===== config.mk =====
export PLATFORM = ihp-sg13g2
export DESIGN_NAME = route_sweep_scheduler
export DESIGN_NICKNAME = d
export VERILOG_FILES = /design/src/rtl/route_sweep_scheduler.sv
export SDC_FILE = /design/constraint.sdc
export NUM_CORES = 1
export LEC_CHECK = 0
export ABC_AREA = 1
export BUFFER_PORTS_ARGS = -buffer_cell sg13g2_buf_2
export CAP_MARGIN = 10
export CELL_PAD_IN_SITES_DETAIL_PLACEMENT = 1
export CELL_PAD_IN_SITES_GLOBAL_PLACEMENT = 2
export CORE_ASPECT_RATIO = 0.75
export CORE_MARGIN = 25
export CORE_UTILIZATION = 38
export CTS_CLUSTER_DIAMETER = 200
export DETAILED_ROUTE_END_ITERATION = 8
export PLACE_DENSITY = 0.86
export SETUP_SLACK_MARGIN = 0.1
export SYNTH_ARGS = -nofsm -noshare
export SYNTH_HDL_FRONTEND = slang
export SYNTH_SLANG_ARGS = --single-unit

===== constraint.sdc =====
create_clock -name inClock -period 4.5 [get_ports inClock]
set_input_delay 0.9 -clock inClock [delete_from_list [all_inputs] [get_ports inClock]]
set_output_delay 0.9 -clock inClock [all_outputs]
set_load 0.005 [all_outputs]

===== src/rtl/route_sweep_scheduler.sv =====
// Sweep scheduler: walks a configuration index from first to last (wrapping
// through 0xFFFF), settling after every select change and dwelling in RUN
// while strobing FIFO reads.
module route_sweep_scheduler #(
  parameter int unsigned SETTLE_CYCLES = 2
) (
  input  logic        inClock,
  input  logic        inReset,
  input  logic        inStart,
  input  logic        inAbort,
  input  logic        inPause,
  input  logic [15:0] inFirst,
  input  logic [15:0] inLast,
  input  logic [15:0] inDwell,
  input  logic        inFifoEmpty,
  input  logic        inFifoFull,
  output logic [2:0]  outSEL1,
  output logic [2:0]  outSEL2,
  output logic        outSEL3,
  output logic [1:0]  outSEL6,
  output logic [1:0]  outSEL9,
  output logic        outSEL11,
  output logic        outSEL12,
  output logic [2:0]  outSEL15,
  output logic        outSEL17,
  output logic        outReadEnable,
  output logic        outBusy,
  output logic        outDone,
  output logic [15:0] outIndex
);

  typedef enum logic [1:0] {S_IDLE, S_SETTLE, S_RUN} state_t;

  localparam logic [3:0] LP_SETTLE_LAST = 4'(SETTLE_CYCLES - 1);

  state_t      r_state, w_state;
  logic [15:0] r_idx, w_idx;
  logic [15:0] r_last, w_last;
  logic [15:0] r_dwell, w_dwell;
  logic [3:0]  r_settle_cnt, w_settle_cnt;
  logic [15:0] r_run_cnt, w_run_cnt;
  logic        r_done, w_done;

  // State and sweep context registers; reset clears everything immediately.
  always_ff @(posedge inClock or negedge inReset) begin
    if (!inReset) begin
      r_state      <= S_IDLE;
      r_idx        <= '0;
      r_last       <= '0;
      r_dwell      <= '0;
      r_settle_cnt <= '0;
      r_run_cnt    <= '0;
      r_done       <= 1'b0;
    end else begin
      r_state      <= w_state;
      r_idx        <= w_idx;
      r_last       <= w_last;
      r_dwell      <= w_dwell;
      r_settle_cnt <= w_settle_cnt;
      r_run_cnt    <= w_run_cnt;
      r_done       <= w_done;
    end
  end

  // Next-state logic; abort overrides everything and leaves the index held.
  always_comb begin
    w_state      = r_state;
    w_idx        = r_idx;
    w_last       = r_last;
    w_dwell      = r_dwell;
    w_settle_cnt = r_settle_cnt;
    w_run_cnt    = r_run_cnt;
    w_done       = 1'b0;
    if (inAbort) begin
      w_state      = S_IDLE;
      w_settle_cnt = '0;
      w_run_cnt    = '0;
    end else begin
      case (r_state)
        S_IDLE: begin
          if (inStart) begin
            w_state      = S_SETTLE;
            w_idx        = inFirst;
            w_last       = inLast;
            w_dwell      = (inDwell == 16'd0) ? 16'd1 : inDwell;
            w_settle_cnt = '0;
            w_run_cnt    = '0;
          end
        end
        S_SETTLE: begin
          // Pause has no effect here: the datapath must settle regardless.
          if (r_settle_cnt == LP_SETTLE_LAST) begin
            w_state      = S_RUN;
            w_settle_cnt = '0;
            w_run_cnt    = '0;
          end else begin
            w_settle_cnt = r_settle_cnt + 4'd1;
          end
        end
        S_RUN: begin
          if (!inPause) begin
            if (r_run_cnt == r_dwell - 16'd1) begin
              w_run_cnt = '0;
              if (r_idx == r_last) begin
                w_state = S_IDLE;
                w_done  = 1'b1;
              end else begin
                w_state      = S_SETTLE;
                w_idx        = r_idx + 16'd1;
                w_settle_cnt = '0;
              end
            end else begin
              w_run_cnt = r_run_cnt + 16'd1;
            end
          end
        end
        default: w_state = S_IDLE;
      endcase
    end
  end

  assign outIndex      = r_idx;
  assign outBusy       = (r_state != S_IDLE);
  assign outDone       = r_done;
  assign outReadEnable = (r_state == S_RUN) & ~inPause & ~inFifoEmpty & ~inFifoFull;

  // Datapath selects are pure bit slices of the registered index.
  assign outSEL17 = r_idx[0];
  assign outSEL15 = {1'b0, r_idx[2:1]};
  assign outSEL12 = r_idx[3];
  assign outSEL11 = r_idx[4];
  assign outSEL9  = r_idx[6:5];
  assign outSEL6  = r_idx[8:7];
  assign outSEL3  = r_idx[9];
  assign outSEL2  = r_idx[12:10];
  assign outSEL1  = r_idx[15:13];

endmodule


* Word level (Yosys, flattened, before mapping)
Index checks and enable logic that the tools add are counted.
** Storage, ports and cells
- Register bits after elaboration :: 71
- Input port bits :: 55
- Output and inout bits :: 36
** Operators by class
- Add/sub/neg operators :: 4
- Equal/unequal tests :: 14
- Mux-type cells :: 31
- Bitwise operators :: 7
- Reduce and logical (&&, ||, !) cells :: 10
** Operators with widths (number)
- $mux W16 :: 10
- $pmux W16 S3 :: 1
- $add A16 B1 Y16 const B :: 2
- $eq A16 B16 Y1 :: 2
- $pmux W16 S2 :: 1
- $mux W4 :: 6
- $logic_not A16 Y1 :: 1
- $sub A16 B1 Y16 const B :: 1
- $ne A3 B3 Y1 const B :: 5
- $pmux W4 S3 :: 1
- $mux W2 :: 5
- $ne A2 B2 Y1 const B :: 4
- $reduce_and A4 Y1 :: 2
- $mux W1 :: 6
- $pmux W2 S3 :: 1
- $reduce_and A6 Y1 :: 1
- $reduce_and A5 Y1 :: 1
- $add A4 B1 Y4 const B :: 1
- $eq A4 B1 Y1 const B :: 1
- $not A1 Y1 :: 4
- $reduce_bool A2 Y1 :: 2
- $reduce_bool A4 Y1 :: 1
- $and A1 B1 Y1 :: 3
- $reduce_and A3 Y1 :: 1
- other kinds (3) :: 3

* Logic depth before layout (Yosys ltp)
Gate-level depths: netlist of the first run.
- Depth in word-level cells :: 6
- Mapped depth :: 21

* Least setup slack after synthesis of the first run
No wires, ideal clock.
- Path kind :: in2reg
- Start point :: in inStart
- End point :: reg r_run_cnt[15]
- Setup time :: 117 ps
- Arrival time :: 2403 ps
- Slack :: 1980 ps
- Stages :: 15
- Cells stage by stage :: inv_1 > nor2_2 > a21oi_2 > nand2_2 > nand2_2 > nor3_2 > nand4_1 > nor3_2 > nand3_1 > nor3_2 > nand3_1 > nor3_2 > nand3_1 > nand2_2 > nor2_2
** On the way
- Word-level cells in the longest chain between the ends :: 2
** RTL lines
- from (decl) :: RTL line 9 : input logic inStart,
- $ne A3 B3 Y1 (no source line)
- $reduce_and A4 Y1 (no source line)
- to (signal assigned) :: RTL line 60 : r_run_cnt <= w_run_cnt;
- to (decl) :: RTL line 41 : logic [15:0] r_run_cnt, w_run_cnt;
No other way between the ends.
A chain may end at the register's enable or synchronous reset.

* Worst setup path in the final report of the first run
- Start point :: reg r_dwell[0]
- End point :: reg r_idx[11], in the netlist outIndex[11]
** On the way
- Word-level cells in the longest chain between the ends :: 4
** RTL lines
- from (decl) :: RTL line 39 : logic [15:0] r_dwell, w_dwell;
- from (signal assigned) :: RTL line 58 : r_dwell <= w_dwell;
- $sub A16 B1 Y16 :: RTL line 102 : if (r_run_cnt == r_dwell - 16'd1) begin
- $eq A16 B16 Y1 :: RTL line 102
- $ne A2 B2 Y1 (no source line)
- $reduce_and A6 Y1 (no source line)
- to (signal assigned) :: RTL line 56 : r_idx <= w_idx;
- to (decl) :: RTL line 37 : logic [15:0] r_idx, w_idx;
No other way between the ends.

==> run metrics, run 1 <==
worst reg2reg path endpoint outIndex[11]$_DFFE_PN0P_; drt first pass iters 4; # Taps 0; initial drt markers 157; Cells after Synth 528; Post-synth top flop dfrbpq_1; CTS Sinks 71; H-tree Lvls 4; Port Buf Inserts 89; CP endpoint kind flop; syn avg cell area 14.69 sq um; Core Area roughly 20000 sq um; reg2reg start r_dwell[0]$_DFFE_PN0P_; Placed Area 8462 sq um; Reg area 3478 sq um; Period minus WS final 2.726 ns; pre-CTS setup slack 1.548 ns; top cells by area, synth dfrbpq_1 45%, nand2_1 8.4%, xnor2_1 6.5%; Setup WS post-layout 1.774 ns; die area 37350 sq um; hold path depth 2; CTS tree built; layout net count 685; Final ANT Viol Nets 0; largest net degree at the start of global routing 17; count leader, synth nand2_1; cell taking the most area after synthesis dfrbpq_1; R2R depth 15; Final Cell Area 9261 sq um; vias in the first global route slightly below 4000; failing checks max-fanout violations; Syn Nets roughly 600; post-CTS sizing 0; final clock skew 0.006121 ns; pins over their fanout limit 1; CP max FO 8; Multi-input gate area 3727 sq um; setup violators final 0; hpwl dp roughly 15000 um; TNS Setup 0 ns; GRT Overall Usage 6.381%; grt ovf 0; cts bufs inserted 17; max-slew violations 0; Startpoint Class flop; clock latency on the worst-skew pair roughly 0.3 ns; Boundary Pins 91; Post-CTS Setup Bufs 0; Die H 173.7 um; Seq cells post-synth 71; final hold vios 0; global-route wire length before repair roughly 27000 um; Routed Wire Length 17680 um; RSZ-0062 raised after global routing false; synth cell count leaders 90 x nand2_1, 71 x dfrbpq_1, 51 x nor2_1, 44 x inv_1, 35 x xnor2_1; Hold Startpoint r_dwell[9]$_DFFE_PN0P_; routed length per instance approximately 28 um; Worst-path clk slew about 0.030 ns; initial antenna violation count 0; diode count 0; share of layout cells above drive strength 1 21.51%; die width 215.0 um; Synth Cell Area 7758 sq um; Area Overhead vs Synth 19.36%; outcome finished, violations left; Max IR drop VDD roughly 5.3 mV; CP arrival about 2.9 ns; GPL Wtd Cong 0.5347; Overall Power roughly 0.0028 W; Slew @ Worst Pin around 0.32 ns; Via Count 3654; critical path type reg -> reg; hold buffer count at cts 0; critical path required time 4.67 ns; P_leak ~650 nW; area share of the largest cell type after synthesis 44.83%; Hold Path Class reg -> reg; CTS root buf buf_8; crit share post-route 60.58%; Max Cap Viol 0; Initial Util 39.07%; DR DRC count 0; synth unique cells 33; Warnings, synthesis 1; CTS Buffer Depth 2; Cell Rows 32; fillcell total 1407; Hold Path End r_dwell[9]$_DFFE_PN0P_; Fmax about 370 MHz; vias per cell about 5.7; Seq/Total Area, Yosys 44.83%; Slew HR 87.11%; power density over the cells about 300 nW/um^2; Worst R2R Setup Slack around 1.8 ns
## worst max path at each step
stage	start	slack, ns	depth (start not counted)	end
floorplan	inStart	1.98	15	r_run_cnt[15]$_DFFE_PN0P_
global placement	inStart	1.73	16	r_run_cnt[15]$_DFFE_PN0P_
detailed placement	inStart	1.55	16	r_run_cnt[15]$_DFFE_PN0P_
CTS	r_dwell[0]$_DFFE_PN0P_	1.68	14	r_run_cnt[15]$_DFFE_PN0P_
global route	r_dwell[0]$_DFFE_PN0P_	1.41	15	outIndex[11]$_DFFE_PN0P_
finish	r_dwell[0]$_DFFE_PN0P_	1.77	15	outIndex[11]$_DFFE_PN0P_
## per-layer routing
metal | track usage (%) | up-vias | wire length, um
Metal2 | 15.56 | 1653 | 9566
Metal3 | 10.43 | 27 | 7963
Metal1 | - | 1974 | -
Metal5 | 0 | - | 0
Metal4 | 0 | 0 | 152
## placed cells by master (no fill, tap or decap), types with 5 or more instances in the layout
cell | Yosys | routed
nand2_1 | 90 | 90
buf_2 | 3 | 89
dfrbpq_1 | 71 | 71
inv_1 | 44 | 53
nor2_1 | 51 | 51
xnor2_1 | 35 | 35
a21oi_1 | 31 | 31
buf_1 | 26 | 28
o21ai_1 | 27 | 27
nand3_1 | 23 | 23
buf_16 | 0 | 16
nor2b_1 | 15 | 15
mux2_1 | 15 | 15
nor2_2 | 13 | 13
nand4_1 | 11 | 11
nand2b_1 | 11 | 11
xor2_1 | 11 | 11
nand2_2 | 9 | 9
nor3_1 | 7 | 7
a22oi_1 | 7 | 7
nor4_1 | 5 | 5
nor3_2 | 5 | 5
## power breakdown
group          switching [W]  total, W  internal, W
combinational       0.000409  0.000745     0.000336
sequential          0.000161   0.00131      0.00115
clock               0.000226  0.000764     0.000537
total               0.000796   0.00282      0.00203
## sequential cells by signal, indices dropped and copies added (netlist names)
name	cells
outDone	1
r_settle_cnt	4
outIndex	16
r_last	16
r_dwell	16
r_run_cnt	16
r_state	2
## worst max-delay path, cell delays in order, from the launching register on
cell,delay (ns)
dfrbpq_1,0.20
nor2_1,0.11
nand4_1,0.21
nor3_2,0.15
nand4_1,0.32
nor3_1,0.24
nand4_1,0.22
nand3_1,0.11
nor2b_1,0.16
nand2_2,0.11
nand2_1,0.07
nand2_2,0.13
buf_1,0.16
buf_1,0.15
buf_1,0.16
o21ai_1,0.10
## cells by family (layout without fill, tap and decap cells)
logic type                Yosys count  in the layout  share of synthesized area (%)
AOI/OAI and AO/OA                  68             68                          8.322
xor gates and xnor gates           46             46                          8.606
buffers and inverters              78            187                          7.040
DFF                                71             71                          44.83
muxes                              15             15                          3.508
other                               1              1                        0.09355
and+or+nand+nor                   249            249                          27.60
## per-stage QoR
step / instances / hold slack, ns / utilization, %
global placement: 611 / 0.2906 / 42.62
finish: 637 / 0.3108 / 46.64
global route: 637 / 0.3344 / 46.64
floorplan: 528 / 0.2760 / -
CTS: 637 / 0.3127 / 46.64
detailed placement: 611 / 0.3042 / 42.62
## cell type report
type	count	area share, %
Clock inverter	9	0.5290
Timing Repair Buffer	117	10.91
Multi-Input combinational cell	378	40.24
Sequential cell	71	37.56
Clock buffer	17	8.092
Inverter	44	2.586
Tie cell	1	0.07837
No activity file was read; power rests on OpenSTA's default activity.
==> inputs of run 2 (changes only) <==
--- a/config.mk
+++ b/config.mk
@@ -5,17 +5,17 @@
 export SDC_FILE = /design/constraint.sdc
 export NUM_CORES = 1
 export LEC_CHECK = 0
-export ABC_AREA = 1
+export ABC_AREA = 0
 export BUFFER_PORTS_ARGS = -buffer_cell sg13g2_buf_2
 export CAP_MARGIN = 10
 export CELL_PAD_IN_SITES_DETAIL_PLACEMENT = 1
 export CELL_PAD_IN_SITES_GLOBAL_PLACEMENT = 2
 export CORE_ASPECT_RATIO = 0.75
 export CORE_MARGIN = 25
-export CORE_UTILIZATION = 38
+export CORE_UTILIZATION = 34
 export CTS_CLUSTER_DIAMETER = 200
 export DETAILED_ROUTE_END_ITERATION = 8
-export PLACE_DENSITY = 0.86
+export PLACE_DENSITY = 0.78
 export SETUP_SLACK_MARGIN = 0.1
 export SYNTH_ARGS = -nofsm -noshare
 export SYNTH_HDL_FRONTEND = slang
==> constraint.sdc (replaced) <==
create_clock -name inClock -period 2.3 [get_ports inClock]
set_input_delay 0.46 -clock inClock [delete_from_list [all_inputs] [get_ports inClock]]
set_output_delay 0.46 -clock inClock [all_outputs]
set_load 0.005 [all_outputs]
==> run 2 against run 1 <==
Effect of this change:
- the flow still finishes with violations (max-fanout violations)
- via count is 6.4% higher
- combinational power is 1% higher
- synthesized area is 5.3% higher
- clock-buffer cell count stayed put
- critical path depth is 6 lower
- die area is 13% higher
- hold slack better by 0.015 ns
- total power is 56% higher
- clock skew hardly changed
- register-to-register slack worse by 1.5 ns
- maximum frequency is 35% higher
- cell count is 4.2% lower
- critical endpoint unchanged
- highest routed layer unchanged
==> run metrics, run 2 <==
power density over the cells between 400 and 500 nW/um^2; pre-CTS setup slack between 0.2 and 0.3 ns; final clock skew 0.006054 ns; # Taps 0; largest net degree at the start of global routing 17; CTS Sinks 71; DR DRC count 0; drt first pass iters 4; reg2reg start r_dwell[2]$_DFFE_PN0P_; Cell Rows 35; synth unique cells 35; critical path required time 2.47 ns; Overall Power 0.004395 W; Max IR drop VDD 4.954 mV; Via Count 3889; outcome finished, violations left; grt ovf 0; diode count 0; Seq cells post-synth 71; Hold Path Class reg -> reg; CTS tree built; clock latency on the worst-skew pair 0.30 ns; TNS Setup 0 ns; setup violators final 0; Slew HR 82.33%; worst hold margin 0.3257 ns; H-tree Lvls 4; Final Cell Area roughly 9600 sq um; Worst-path clk slew 0.03 ns; global-route wire length before repair 31670 um; cells along the critical path nor4_2, nand3_1, xnor2_1, and2_1, and4_1, buf_2, buf_1, a221oi_1, nor3_1; Setup WS post-layout 0.2860 ns; top cells by area, synth dfrbpq_1 43%, mux2_1 8.7%, nor2_1 4.4%; pins over their fanout limit 1; Seq/Total Area, Yosys 42.58%; vias in the first global route 4505; switch share 22.79%; Reg power frac 48.9%; WP buf/inv 2; hpwl dp 16530 um; Routed Wire Length 20300 um; crit path from r_dwell[2]$_DFFE_PN0P_; die width 229.0 um; Port Buf Inserts 89; die area 42190 sq um; CTS Buffer Depth 2; Die H around 180 um; area share of the largest cell type after synthesis 42.58%; initial antenna violation count 0; RSZ-0062 raised after global routing false; cell taking the most area after synthesis dfrbpq_1; CTS root buf buf_8; slowest CP cell nor4_2; CP delay by family, top simple AND/OR/NAND/NOR gates; failing checks max-fanout violations; count leader, synth dfrbpq_1; CP max FO 8; Worst R2R Setup Slack around 0.29 ns; Synth Cell Area a little over 8000 sq um; most frequent cells in the layout 91 x buf_2, 71 x dfrbpq_1, 49 x nor2_1, 44 x buf_1, 39 x mux2_1; synth cell count leaders 71 x dfrbpq_1, 49 x nor2_1, 42 x buf_1, 39 x mux2_1, 27 x nand3_1; Slew @ Worst Pin 0.4431 ns; Hold Startpoint r_last[3]$_DFFE_PN0P_; syn avg cell area 16.34 sq um; most common cell after layout, fill and taps aside buf_2; Max Cap Viol 0; Warnings, synthesis 1; crit share post-route between 80 and 90%; CP endpoint kind flop; Initial Util 34.67%; CP arrival 2.18 ns; Placed Area 8776 sq um; clock group share of total power around a third; GRT Overall Usage 6.639%; Psw 0.001002 W; critical path type reg -> reg; routed length per instance 33.27 um; Cells after Synth 500; Area Overhead vs Synth 17.21%; hold buffer count at cts 0; Startpoint Class flop; initial drt markers 173; P_leak 874.6 nW; Int Power 0.003392 W; GPL Wtd Cong 0.5021; power share of the combinational group 17.2%; Core Area 23560 sq um; max-slew violations 0; post-CTS sizing 0; Period minus WS final 2.014 ns; Critical Path Max Stage Delay 0.36 ns; Syn Nets 555; Post-synth top flop dfrbpq_1; Fmax 496.5 MHz; Final ANT Viol Nets 0; Boundary Pins 91; cts bufs inserted 17; final hold vios 0; vias per cell roughly 6.4; share of layout cells above drive strength 1 18.85%; Post-CTS Setup Bufs 0; layout net count 658
-- run 2: changes by cell type in the layout (fill, tap and decap cells not counted), moves of 16 or more --
cell	change
nand2_1	-66
inv_1	-27
mux2_1	+24
a21oi_1	-22
nor4_1	+21
buf_1	+16
-- run 2: path summary, 6_finish.rpt --
check	to	cells after the start
worst min-delay path	r_last[3]$_DFFE_PN0P_	1
max in group asynchronous	outIndex[10]$_DFFE_PN0P_	3
worst max register to register	outIndex[11]$_DFFE_PN0P_	9
worst min register to register	r_last[3]$_DFFE_PN0P_	1
min in group asynchronous	r_run_cnt[13]$_DFFE_PN0P_	1
worst max-delay path	outIndex[11]$_DFFE_PN0P_	9
-- run 2: final cells by class --
class	instances	area, sq um
Tie cell	1	7.258
Inverter	17	92.53
Clock buffer	17	749.3
Clock inverter	9	48.99
Timing Repair Buffer	135	1145
Multi-Input combinational cell	360	4053
Fill cell	1639	13990
Sequential cell	71	3478
-- run 2: layer usage --
| metal | part of all wire (%) | global-route usage (%) | wire length [um] |
|---|---|---|---|
| Metal2 | 51 | 15.09 | 10270 |
| Metal3 | 48 | 11.68 | 9739 |
| Metal4 | 1.4 | 0.1153 | 283 |
| Metal5 | 0 | 0 | 0 |
-- run 2: through the flow --
stage	utilization [%]	std cells
2_1_floorplan	-	500
3_3_place_gp	37.25	584
3_5_place_dp	37.25	584
4_1_cts	40.64	610
5_1_grt	40.64	610
6_report	40.64	610
-- run 2: cell families (layout without fill, tap and decap cells) --
| kind of cell | Yosys count | in the layout | synth area share (%) |
|---|---|---|---|
| flip-flops | 71 | 71 | 42.58 |
| AND/OR/NAND/NOR | 230 | 230 | 26.57 |
| multiplexers | 40 | 40 | 8.907 |
| XOR/XNOR | 43 | 43 | 7.641 |
| other | 1 | 1 | 0.08885 |
| buffers and inverters | 68 | 178 | 7.708 |
| AO/OA/AOI/OAI | 47 | 47 | 6.506 |
-- run 2: power groups by stage --
stage	Sequential [W]	Combinational (W)	Clock (W)
floorplan	0.00209	0.000538	0
global placement	0.00216	0.000747	0
detailed placement	0.00217	0.000756	0
CTS	0.00215	0.000764	0.00152
global route	0.00218	0.000847	0.00157
finish	0.00215	0.000754	0.00149
==> inputs of run 3 (changes only) <==
--- a/config.mk
+++ b/config.mk
@@ -5,17 +5,17 @@
 export SDC_FILE = /design/constraint.sdc
 export NUM_CORES = 1
 export LEC_CHECK = 0
-export ABC_AREA = 0
+export ABC_AREA = 1
 export BUFFER_PORTS_ARGS = -buffer_cell sg13g2_buf_2
 export CAP_MARGIN = 10
 export CELL_PAD_IN_SITES_DETAIL_PLACEMENT = 1
 export CELL_PAD_IN_SITES_GLOBAL_PLACEMENT = 2
 export CORE_ASPECT_RATIO = 0.75
 export CORE_MARGIN = 25
-export CORE_UTILIZATION = 34
+export CORE_UTILIZATION = 32
 export CTS_CLUSTER_DIAMETER = 200
 export DETAILED_ROUTE_END_ITERATION = 8
-export PLACE_DENSITY = 0.78
+export PLACE_DENSITY = 0.76
 export SETUP_SLACK_MARGIN = 0.1
 export SYNTH_ARGS = -nofsm -noshare
 export SYNTH_HDL_FRONTEND = slang
==> run 3 against run 2 <==
Effect of this change:
- the run still ends with max-fanout violations unresolved
- cell count grew 9.3%
- maximum frequency fell by 1.1%
- hold slack lost 0.024 ns
- sequential cell count did not move
- combinational power up 110%
- critical path depth is 10 higher
- first-iteration DRC count shrank 9.8%
- utilization fell by 0.16 points
- setup slack worse by 0.023 ns
- largest cell class unchanged
==> run metrics, run 3 (synthesis gave the netlist of run 1 again) <==
outcome finished, violations left; failing checks max-fanout violations; critical path type reg -> reg; most common cell after layout, fill and taps aside buf_2; H-tree Lvls 4; Boundary Pins 91; diode count 0; slowest CP cell dfrbpq_2; critical path required time 2.46 ns; Final ANT Viol Nets 0; share of layout cells above drive strength 1 24.14%; WP buf/inv 4; Metal4 wire len 130 um; routed length per instance between 20 and 30 um; final hold vios 0; Critical Path Max Stage Delay ~0.20 ns; largest net degree at the start of global routing 17; Port Buf Inserts around 90; Die H 184.8 um; cts bufs inserted 17; final clock skew 0.005443 ns; Metal2 WL 10510 um; Slew HR 90.11%; Metal3 wire length 8374 um; Placed Area 8629 sq um; max-slew violations 0; hold buffer count at cts 0; vias in the first global route 4168; initial antenna violation count 0; Worst-path clk slew 0.03 ns; Area Overhead vs Synth 23.57%; CTS tree built; hpwl dp 15590 um; Max IR drop VDD 13.15 mV; cells along the critical path nor2_2, nand4_1, nor3_2, nand4_1, buf_4, nor2_2, nand3_1, buf_4, nand2_1, nand2_1, nand2_1, nand3_1, nor2b_1, nand2_2, nand2_2, nand2_2, buf_4, buf_1, o21ai_1; most frequent cells in the layout 95 x buf_2, 86 x nand2_1, 69 x dfrbpq_1, 53 x inv_1, 50 x nor2_1; grt ovf 0; global-route wire length before repair 29040 um; worst hold margin 0.3017 ns; Initial Util 32.75%; TNS Setup 0 ns; CP endpoint kind flop; CP delay by family, top simple AND/OR/NAND/NOR gates; crit share post-route 88.58%; initial drt markers between 150 and 200; die area 42480 sq um; die width 229.8 um; pins over their fanout limit 1; Hold Path Class reg -> reg; # Taps 0; setup violators final 0; Slew @ Worst Pin 0.2480 ns; Startpoint Class flop; fillcell total 1710; vias per cell 5.637; layout net count around 700; clock latency on the worst-skew pair 0.30 ns; Routed Wire Length 19010 um; Max Cap Viol 0; P_leak just under 900 nW; CTS Buffer Depth 2; power density over the cells 588.7 nW/um^2; GPL Wtd Cong 0.4894; Fmax about 490 MHz; RSZ-0062 raised after global routing false; Cell Rows 35; DR DRC count 0; CP max FO 6; CTS root buf buf_8; CP arrival between 2 and 2.5 ns; drt first pass iters 4; CTS Sinks 71; Final Cell Area 9587 sq um; GRT Overall Usage 6.093%; Via Count 3760; Core Area 23690 sq um; Period minus WS final about 2.0 ns
## run 3: cell types whose count changed in the layout (fill, tap and decap cells not counted), moves of 13 or more
cell     before  now
nand2_1      24   86
inv_1        26   53
mux2_1       39   15
a21oi_1       9   31
nor4_1       26    5
nor3_1       20    5
nor2_2        0   14
nand2_2       0   13
o21ai_1      14   27
xnor2_1      22   35
## run 3: layout make-up
class,count,area (sq um),share of cell area (%)
multi-input cells,378,3769,39.31
flip-flops and latches,71,3482,36.32
repair buffers,147,1292,13.47
clock buffers,17,749.3,7.816
inverters,44,239.5,2.498
clock inverters,9,48.99,0.5110
tie cells,1,7.258,0.07570
## run 3: worst min-delay path, delay by kind of cell (launching register included)
kind,cells,cell delay (ns)
flip-flops,1,0.18
AND/OR/NAND/NOR,2,0.08
## run 3: metrics by stage
step	utilization [%]	total power, W	instances	setup slack [ns]
3_5_place_dp	36.43	0.004141	631	0.02342
2_1_floorplan	-	0.003546	528	0.2201
5_1_grt	40.47	0.005988	667	0.07372
3_3_place_gp	36.43	0.004082	631	0.1472
4_1_cts	39.90	0.005667	658	0.1086
6_report	40.47	0.005644	667	0.2627
## run 3: report_power, final
| part | switching, W | total (W) | internal [W] |
|---|---|---|---|
| registers | 0.000292 | 0.00255 | 0.00226 |
| logic | 0.000868 | 0.00159 | 0.000724 |
| clock network | 0.000448 | 0.00150 | 0.00105 |
| total | 0.00161 | 0.00564 | 0.00403 |
## run 3: worst paths after layout
kind                                             start                     endpoint  slack [ns]  cells past startpoint
max in group asynchronous                      inReset       r_dwell[6]$_DFFE_PN0P_        1.31                      3
max                             r_dwell[1]$_DFFE_PN0P_      outIndex[7]$_DFFE_PN0P_        0.26                     19
min in group asynchronous                      inReset      r_dwell[13]$_DFFE_PN0P_        0.40                      1
min reg2reg                r_settle_cnt[0]$_DFFE_PN0P_  r_settle_cnt[0]$_DFFE_PN0P_        0.30                      2
max reg2reg                     r_dwell[1]$_DFFE_PN0P_      outIndex[7]$_DFFE_PN0P_        0.26                     19
min                        r_settle_cnt[0]$_DFFE_PN0P_  r_settle_cnt[0]$_DFFE_PN0P_        0.30                      2
## run 3: repair_timing
| item | CTS | global route |
|---|---|---|
| endpoints found under the hold margin | 0 | 0 |
| setup buffers | 1 | 9 |
| gates cloned | 0 | 0 |
| endpoints found under the setup margin | 31 | 38 |
| gates resized for setup | 2 | 16 |
| pin swaps | 2 | 8 |
## run 3: metal layers
layer / vias to the layer above / track usage (%) / part of all wire, %
Metal4: 0 / 0 / 0.68
Metal5: - / 0 / 0
Metal1: 2033 / - / -
Metal3: 21 / 9.867 / 44
Metal2: 1706 / 15.05 / 55
